===== src/rtl/serial_alu_sequencer.sv =====
// serial_alu_sequencer: bit-serial WIDTH-bit AND/OR/ADD(/SUB) sequencer that
// steps a single one_bit_ALU cell once per clock, LSB first.
// Optional feature macro: SERIAL_ALU_SUB_EN (op 11 computes A - B).
// Ports: i_clk, i_rst_n (sync, active-low), i_start, i_op[1:0], i_a_in,
//        i_b_in, i_cin -> o_busy, o_done, o_result[WIDTH-1:0], o_carry_out.

module one_bit_ALU (
    input  logic       i_a,
    input  logic       i_b,
    input  logic       i_cin,
    input  logic [1:0] i_sel,
    output logic       o_res,
    output logic       o_cout
);
    always_comb begin
        o_res  = 1'b0;
        o_cout = 1'b0;
        case (i_sel)
            2'b00: o_res = i_a & i_b;
            2'b01: o_res = i_a | i_b;
            2'b10: begin
                o_res  = i_a ^ i_b ^ i_cin;
                o_cout = (i_a & i_b) | (i_cin & (i_a ^ i_b));
            end
            default: begin
                o_res  = 1'b0;
                o_cout = 1'b0;
            end
        endcase
    end
endmodule

module serial_alu_sequencer #(
    parameter int WIDTH = 8
) (
    input  logic             i_clk,
    input  logic             i_rst_n,
    input  logic             i_start,
    input  logic [1:0]       i_op,
    input  logic [WIDTH-1:0] i_a_in,
    input  logic [WIDTH-1:0] i_b_in,
    input  logic             i_cin,
    output logic             o_busy,
    output logic             o_done,
    output logic [WIDTH-1:0] o_result,
    output logic             o_carry_out
);
    localparam int CW = $clog2(WIDTH);

    typedef enum logic [1:0] {
        S_IDLE = 2'd0,
        S_RUN  = 2'd1,
        S_DONE = 2'd2
    } state_t;

    state_t           r_state;
    state_t           w_next;
    logic [WIDTH-1:0] r_a;
    logic [WIDTH-1:0] r_b;
    logic [WIDTH-1:0] r_result_sr;
    logic [1:0]       r_op;
    logic             r_carry;
    logic [CW-1:0]    r_bit_cnt;

    logic             w_accept;
    logic             w_last;
    logic             w_b_bit;
    logic [1:0]       w_sel;
    logic             w_res;
    logic             w_cout;
    logic             w_keep_carry;
    logic             w_init_carry;

    assign w_accept = i_start && (r_state == S_IDLE || r_state == S_DONE);
    assign w_last   = (r_bit_cnt == CW'(WIDTH - 1));

`ifdef SERIAL_ALU_SUB_EN
    // Subtraction is A + ~B + 1 through the adder path.
    assign w_b_bit      = (r_op == 2'b11) ? ~r_b[0] : r_b[0];
    assign w_sel        = (r_op == 2'b11) ? 2'b10 : r_op;
    assign w_keep_carry = r_op[1];
    assign w_init_carry = (i_op == 2'b11) ? 1'b1 :
                          (i_op == 2'b10) ? i_cin : 1'b0;
`else
    // Reserved op 11 reaches the cell unchanged, which outputs 0.
    assign w_b_bit      = r_b[0];
    assign w_sel        = r_op;
    assign w_keep_carry = (r_op == 2'b10);
    assign w_init_carry = (i_op == 2'b10) ? i_cin : 1'b0;
`endif

    one_bit_ALU u_cell (
        .i_a    (r_a[0]),
        .i_b    (w_b_bit),
        .i_cin  (r_carry),
        .i_sel  (w_sel),
        .o_res  (w_res),
        .o_cout (w_cout)
    );

    // State register
    always_ff @(posedge i_clk) begin
        if (!i_rst_n) r_state <= S_IDLE;
        else          r_state <= w_next;
    end

    // Next-state logic
    always_comb begin
        w_next = r_state;
        case (r_state)
            S_IDLE:  if (i_start) w_next = S_RUN;
            S_RUN:   if (w_last)  w_next = S_DONE;
            S_DONE:  w_next = i_start ? S_RUN : S_IDLE;
            default: w_next = S_IDLE;
        endcase
    end

    // Moore outputs
    always_comb begin
        o_busy = (r_state == S_RUN);
        o_done = (r_state == S_DONE);
    end

    // Datapath
    always_ff @(posedge i_clk) begin
        if (!i_rst_n) begin
            r_a         <= '0;
            r_b         <= '0;
            r_op        <= 2'b00;
            r_carry     <= 1'b0;
            r_bit_cnt   <= '0;
            r_result_sr <= '0;
            o_result    <= '0;
            o_carry_out <= 1'b0;
        end else if (w_accept) begin
            r_a       <= i_a_in;
            r_b       <= i_b_in;
            r_op      <= i_op;
            r_carry   <= w_init_carry;
            r_bit_cnt <= '0;
        end else if (r_state == S_RUN) begin
            r_result_sr <= {w_res, r_result_sr[WIDTH-1:1]};
            r_a         <= r_a >> 1;
            r_b         <= r_b >> 1;
            r_carry     <= w_cout;
            r_bit_cnt   <= r_bit_cnt + 1'b1;
            // Final bit goes straight into the result alongside the shifted bits.
            if (w_last) begin
                o_result    <= {w_res, r_result_sr[WIDTH-1:1]};
                o_carry_out <= w_keep_carry & w_cout;
            end
        end
    end
endmodule


===== config.mk =====
export PLATFORM = ihp-sg13g2
export DESIGN_NAME = serial_alu_sequencer
export DESIGN_NICKNAME = d
export VERILOG_FILES = /design/src/rtl/serial_alu_sequencer.sv
export SDC_FILE = /design/constraint.sdc
export NUM_CORES = 1
export LEC_CHECK = 0
export ABC_AREA = 1
export BUFFER_PORTS_ARGS = -buffer_cell sg13g2_buf_2
export CORE_UTILIZATION = 40
export CTS_CLUSTER_SIZE = 7
export DETAILED_ROUTE_END_ITERATION = 8
export PLACE_DENSITY = 0.71
export SYNTH_ARGS = -nofsm -noshare
export SYNTH_HDL_FRONTEND = slang
export SYNTH_HIERARCHICAL = 1
export SYNTH_SLANG_ARGS = --single-unit

===== constraint.sdc =====
create_clock -name i_clk -period 1.41 [get_ports i_clk]
set_input_delay 0.2115 -clock i_clk [delete_from_list [all_inputs] [get_ports i_clk]]
set_output_delay 0.2115 -clock i_clk [all_outputs]
set_load 0.03 [all_outputs]

==> metrics.md, run 1 <==
| Metric | Value |
|---|---|
| Clock power share | a little over a fifth |
| Gate power share | roughly 8.3% |
| # Max-Cap Violations | 0 |
| Sw Ratio | approximately 17% |
| Avg WL per Cell | 18.42 um |
| Die area | 17,070 um2 |
| CP Launch Type | register |
| Post-route setup slack | 271.7 ps |
| Remaining global-route overflow | 0 |
| First-pass GRT wire length | 10,120 um |
| Hold Crit Endpoint | r_op[1]$_SDFFE_PN0P_ |
| Fmax achieved | roughly 900 MHz |
| Internal Pwr Total | between 1500 and 2000 uW |
| Total Wirelength | 6188 um |
| FF-to-FF Start | r_state[1]$_SDFFE_PN0P_ |
| Vias in the first global route | 1,698 |
| Row Count | 24 |
| Worst-Margin Slew | 213.0 ps |
| Area delta synth->final | 19.53% |
| Root buffer cell | buf_4 |
| Slew margin rel. | 91.51% |
| Reg2reg end | r_b[2]$_SDFFE_PN0P_ |
| Final ANT Viol Nets | 0 |
| Drt first pass iters | 4 |
| Num ports | 33 |
| Hold_ws | 174.4 ps |
| Req. time, crit path | 1200 ps |
| Hold_buf cts | 0 |
| Layout Skew | 5.237 ps |
| Crit Path Max Fanout | 8 |
| Final Wtd Congestion | about 0.48 |
| Longest Clk Path Bufs | 2 |
| Tmin final | 1138 ps |
| Fin. Hold Viols | 0 |
| Die width | about 130 um |
| Vias per cell | 4.940 |
| Ys Warns | 4 |
| Clock transition at path regs | 40 ps |
| WL Metal2 | 3522 um |
| Hold Path Origin | i_op[1] |
| Setup violators final | 0 |
| Clock Latency Late Sink | 230 ps |
| Setup bufs post-CTS | 0 |
| Status | complete, no violations |
| Final HPWL DP | 4892 um |
| Sequential share of power | about 71% |
| CTS H-tree lvls | 3 |
| Clk sinks | 40 |
| Initial antenna violation count | 0 |
| Tightest Hold Check Type | in2reg |
| Crit path DAT | 930 ps |
| Dpl ws | 330.4 ps |
| Crit. End Element | primary output |
| RSZ-0062 raised after global routing | false |
| Metal4 WL | 92 um |
| Initial core utilization | 42.45% |
| Largest net degree at the start of global routing | 9 |
| R2R Setup Slk | ~300 ps |
| Switching power | 395.9 uW |
| GRT Overall Usage | about 5.2% |
| Average size of a mapped cell | around 15 um2 |
| Share of layout cells above drive strength 1 | between 10% and 20% |
| Distinct cells, synth | 18 |
| Non-filler instance count after layout | 336 |
| Hold Path Depth | 3 |
| Resize count post-CTS | 0 |
| Metal3 wire length | 2573 um |
| PwrDens | 529.5 nW/um2 |
| DIE HEIGHT | 130.7 um |
| Register area share after synthesis | 53.54% |
| PnR Total Power | roughly 2300 uW |
| Crit Path Class | reg2out |
| Pins Over Slew Limit | 0 |
| Netlist Area Pre-Place | around 3700 um2 |
| Cells after DPL | 327 |
| Final Cycle Share | 80.73% |
| Cells after Synth | 251 |
| TritonCTS clock tree | done |
| Port Buffers | 32 |
| Worst r2r path cells | 6 |
| ANT cells | 0 |
| Placeable Area | 8622 um2 |
| Max-fanout violation count | 0 |
| Tap cells | 0 |
| CTS buffer count | 9 |
| DRC viols | 0 |
| Register bit count reported by yosys | 40 |
| Setup TNS | 0 ps |
| Fill count | around 540 |
| DR vias | 1,660 |
| LEAKAGE | 0.2784 uW |
| Final #Nets | 360 |
| DRT iter0 DRCs | about 90 |
| Peak supply drop | about 6 mV |
state kept, by name, summed over array words and instances, names as in the netlist:
register	count
o_carry_out	1
o_result	8
r_a	8
r_b	8
r_bit_cnt	3
r_carry	1
r_op	2
r_result_sr	7
r_state	2
layout by cell type, fill, tap and decap left out:
cell / count
inv_2: 4
buf_4: 9
nand3_1: 14
nor2b_1: 5
nor2_1: 38
inv_1: 25
nor3_1: 9
a21oi_1: 21
nor2_2: 5
buf_2: 34
buf_1: 14
tiehi: 40
o21ai_1: 19
nand2_2: 7
dfrbpq_1: 40
nand2b_1: 10
nand2_1: 42
critical path, cell delays in order, from the launching register on:
cell and delay, ps:
dfrbpq_1 240, inv_2 50, nor2_2 120, buf_2 150
buf_2 140
kinds of logic after synthesis:
logic type             after synthesis  synth area share [%]
other                                1                0.1983
buffers and inverters               40                 7.486
AO/OA/AOI/OAI                       40                 9.916
AND/OR/NAND/NOR                    130                 28.85
flip-flops                          40                 53.54
through the flow:
stage          util [%]  cell area [um2]
6_report          50.74             4375
5_1_grt           50.74             4375
4_1_cts           50.74             4375
3_5_place_dp      49.22             4244
3_3_place_gp      49.22             4244
2_1_floorplan         -             3943
power groups by stage:
stage	logic, uW	clock network, uW	registers [uW]
3_3_place_gp	186	0	1660
4_1_cts	191	495	1640
5_1_grt	218	540	1650
2_1_floorplan	138	0	1650
6_report	192	484	1640
3_5_place_dp	190	0	1660
routing by layer:
| layer | up-vias | track usage [%] | share of wire, % |
|---|---|---|---|
| Metal1 | 955 | - | - |
| Metal2 | 687 | 13.95 | 57 |
| Metal3 | 18 | 7.692 | 42 |
| Metal4 | 0 | 0 | 1.5 |
| Metal5 | - | 0 | 0 |
worst max-delay path by stage:
stage | to | slack, ps | cells after the start | from
after floorplan | r_bit_cnt[0]$_SDFFE_PP0P_ | 530 | 6 | r_state[0]$_SDFFE_PN0P_
after detailed placement | r_b[2]$_SDFFE_PN0P_ | 330 | 6 | r_state[1]$_SDFFE_PN0P_
after global routing | o_busy | 170 | 4 | r_state[0]$_SDFFE_PN0P_
after global placement | r_b[3]$_SDFFE_PN0P_ | 400 | 6 | r_state[1]$_SDFFE_PN0P_
after CTS | o_busy | 260 | 4 | r_state[0]$_SDFFE_PN0P_
final | o_busy | 270 | 4 | r_state[0]$_SDFFE_PN0P_
cells in the mapped netlist:
library cell	n	area [um2]
nor2b_1	5	45.36
nand3_1	14	127.0
a21oi_1	21	190.5
inv_2	4	29.03
dfrbpq_1	40	1960
buf_1	6	43.55
nand2b_1	10	90.72
buf_8	1	23.59
nor3_1	9	81.65
nand2_2	7	76.20
nand2_1	42	304.8
buf_2	3	27.22
nor2_2	5	54.43
buf_4	1	14.52
nor2_1	38	275.8
inv_1	25	136.1
o21ai_1	19	172.4
tiehi	1	7.258
layout make-up:
cell class	instances	area (um2)	share of cell area, %
clock buffer	9	130.6	2.986
inverter	29	165.1	3.774
multi-input combinational	170	1419	32.43
sequential	40	1960	44.79
tie	40	290.3	6.636
timing repair buffer	48	410.1	9.374
No activity file was read; power rests on OpenSTA's default activity.
==> run 2: changes to the inputs <==
==> constraint.sdc (replaced) <==
create_clock -name i_clk -period 1.2 [get_ports i_clk]
set_input_delay 0.18 -clock i_clk [delete_from_list [all_inputs] [get_ports i_clk]]
set_output_delay 0.18 -clock i_clk [all_outputs]
set_load 0.03 [all_outputs]
==> run 2 against run 1 <==
- worst hold slack got worse by 62 ps
- sequential power is 18% higher
- clock power grew 17%
- via count fell by 0.48%
- clock skew hardly changed
- total power up 18%
- clock-buffer cell count is the same
- routed wire length grew 0.29%
- flip-flop and latch count unchanged
- critical path type unchanged
==> metrics.md, run 2 (synthesized netlist as in run 1, its figures left out) <==
| Metric | Value |
|---|---|
| # Max-Cap Violations | 0 (unchanged) |
| Status | complete, no violations (unchanged) |
| Die area | 17,070 um2 (unchanged) |
| CP peak stage delay | 210 ps (was 240 ps) |
| Tap cells | 0 (unchanged) |
| Clock Latency Late Sink | 230 ps (about the same) |
| Initial antenna violation count | 0 (unchanged) |
| Max-fanout violation count | 0 (unchanged) |
| CP Launch Type | register (unchanged) |
| CTS buffer count | 9 (unchanged) |
| Row Count | 24 (unchanged) |
| Die width | 130.7 um (unchanged) |
| CTS H-tree lvls | 3 (unchanged) |
| Fill count | 538 (was 536) |
| Final Cycle Share | between 80% and 90% |
| Resize count post-CTS | 0 (unchanged) |
| First-pass GRT wire length | 10,050 um (was 10,120 um) |
| Util after Layout | 51.20% (was 50.74%) |
| Fin. Hold Viols | 0 (unchanged) |
| Port Buffers | 32 (unchanged) |
| Sequential Area | 1960 um2 (unchanged) |
| Gate power share | 8.5% (was 8.3%) |
| Worst path slowest cell | dfrbpq_1 (unchanged) |
| Pins Over Slew Limit | 0 (unchanged) |
| Crit Path Max Fanout | 8 (unchanged) |
| Root buffer cell | buf_4 (unchanged) |
| Remaining global-route overflow | 0 (unchanged) |
| RSZ-0062 raised after global routing | false (unchanged) |
| Clock transition at path regs | 40 ps (about the same) |
| Slew margin rel. | 91.37% (was 91.51%) |
| Final #Nets | 364 (was 360) |
| Setup bufs post-CTS | 0 (unchanged) |
| ANT cells | 0 (unchanged) |
| Crit Path Class | reg2out (unchanged) |
| Hold_buf cts | 0 (unchanged) |
| Longest Clk Path Bufs | 2 (unchanged) |
| DR vias | 1,652 (was 1,660) |
| Layout Skew | 5.170 ps (was 5.237 ps) |
| Fmax achieved | 934.4 MHz |
| DRC viols | 0 (unchanged) |
| Hold Path Depth | 3 (unchanged) |
| Crit-path cells | inv_2 > nor2_2 > buf_1 > buf_2 (was inv_2 > nor2_2 > buf_2 > buf_2) |
| Commonest non-fill, non-tap cell in the layout | nand2_1 (unchanged) |
| Final Wtd Congestion | 0.4823 (was 0.4790) |
| Initial core utilization | 42.45% (unchanged) |
| Share of layout cells above drive strength 1 | 17.35% (was 17.56%) |
| Final HPWL DP | 4951 um (was 4892 um) |
| Tightest Hold Check Type | in2reg (unchanged) |
| GRT Overall Usage | 5.278% (was 5.208%) |
| Worst r2r path cells | 6 (unchanged) |
| Tmin final | 1070 ps |
| Setup TNS | 0 ps (unchanged) |
| Switching power | 465.7 uW (was 395.9 uW) |
| DIE HEIGHT | 130.7 um (unchanged) |
| PwrDens | 617.3 nW/um2 (was 529.5 nW/um2) |
| Worst-Margin Slew | 216.3 ps (was 213.0 ps) |
| Multi-input gate area | 1419 um2 (unchanged) |
| Crit. End Element | primary output (unchanged) |
| Clock power share | 20.7% (was 20.9%) |
| Total Wirelength | 6206 um (was 6188 um) |
| Req. time, crit path | 1020 ps (was 1200 ps) |
| Crit path DAT | 890 ps (was 930 ps) |
| Most frequent cells in the layout | nand2_1 (42), dfrbpq_1 (40), tiehi (40), nor2_1 (38), buf_2 (32) (was nand2_1 (42), dfrbpq_1 (40), tiehi (40), nor2_1 (38), buf_2 (34)) |
| Largest registers | o_result (8), r_a (8), r_b (8) (unchanged) |
| Vias per cell | 4.859 (was 4.940) |
| Area delta synth->final | 20.62% (was 19.53%) |
| Sequential share of power | 70.8% (about the same) |
| Num ports | 33 (unchanged) |
| DRT iter0 DRCs | 71 (was 92) |
| Clk sinks | 40 (unchanged) |
| Sw Ratio | 17.09% (about the same) |
| Largest net degree at the start of global routing | 9 (unchanged) |
| LEAKAGE | 0.2744 uW (was 0.2784 uW) |
| Vias in the first global route | 1,725 (was 1,698) |
| TritonCTS clock tree | done (unchanged) |
| Final ANT Viol Nets | 0 (unchanged) |
| Setup violators final | 0 (unchanged) |
| Drt first pass iters | 4 (unchanged) |
| Avg WL per Cell | 18.25 um (was 18.42 um) |
| Peak supply drop | 4.168 mV (was 5.948 mV) |
| Internal Pwr Total | 2259 uW (was 1920 uW) |
| Placeable Area | 8622 um2 (unchanged) |
run 2: worst paths after layout:
check             slack [ps]                 startpoint                          end
setup / recovery         130    r_state[0]$_SDFFE_PN0P_                       o_busy
hold / removal           110                  i_a_in[7]          r_a[7]$_SDFFE_PN0P_
setup reg to reg         210    r_state[0]$_SDFFE_PN0P_  r_result_sr[3]$_SDFFE_PN0P_
hold reg to reg          300  r_bit_cnt[1]$_SDFFE_PP0P_    r_bit_cnt[1]$_SDFFE_PP0P_
run 2: layout make-up:
| type | instances | area share [%] |
|---|---|---|
| sequential | 40 | 44.39 |
| multi-input combinational | 170 | 32.14 |
| timing repair buffer | 52 | 10.19 |
| tie | 40 | 6.576 |
| inverter | 29 | 3.740 |
| clock buffer | 9 | 2.959 |
run 2: per-layer routing:
metal	vias up	global-route usage, %	routed length (um)
Metal4	0	0.3837	134
Metal1	962	-	-
Metal5	-	0	0
Metal3	22	7.774	2506
Metal2	668	13.78	3565
run 2: power by group through the flow:
stage	clock (uW)	sequential (uW)	combinational, uW
6_report	565	1930	232
5_1_grt	632	1930	265
4_1_cts	586	1930	230
3_5_place_dp	0	1950	229
3_3_place_gp	0	1950	224
2_1_floorplan	0	1940	163
run 2: worst max-delay path: cells and delay by family, from the launching register on:
family | cells | cell delay, ps
and+or+nand+nor | 1 | 60
DFF | 1 | 210
buffers and inverters | 3 | 390
run 2: metrics by stage:
step / std cells / instance area, um2 / hold slack [ps] / setup WS [ps] / power, uW
final: 340 / 4414 / 112.4 / 129.8 / 2725
after detailed placement: 331 / 4284 / 289.8 / 225.3 / 2178
after CTS: 340 / 4414 / 107.3 / 119.6 / 2743
after floorplan: 290 / 3943 / 274.6 / 321.8 / 2101
after global placement: 331 / 4284 / 287.3 / 227.6 / 2171
after global routing: 340 / 4414 / 93.09 / 30.17 / 2830
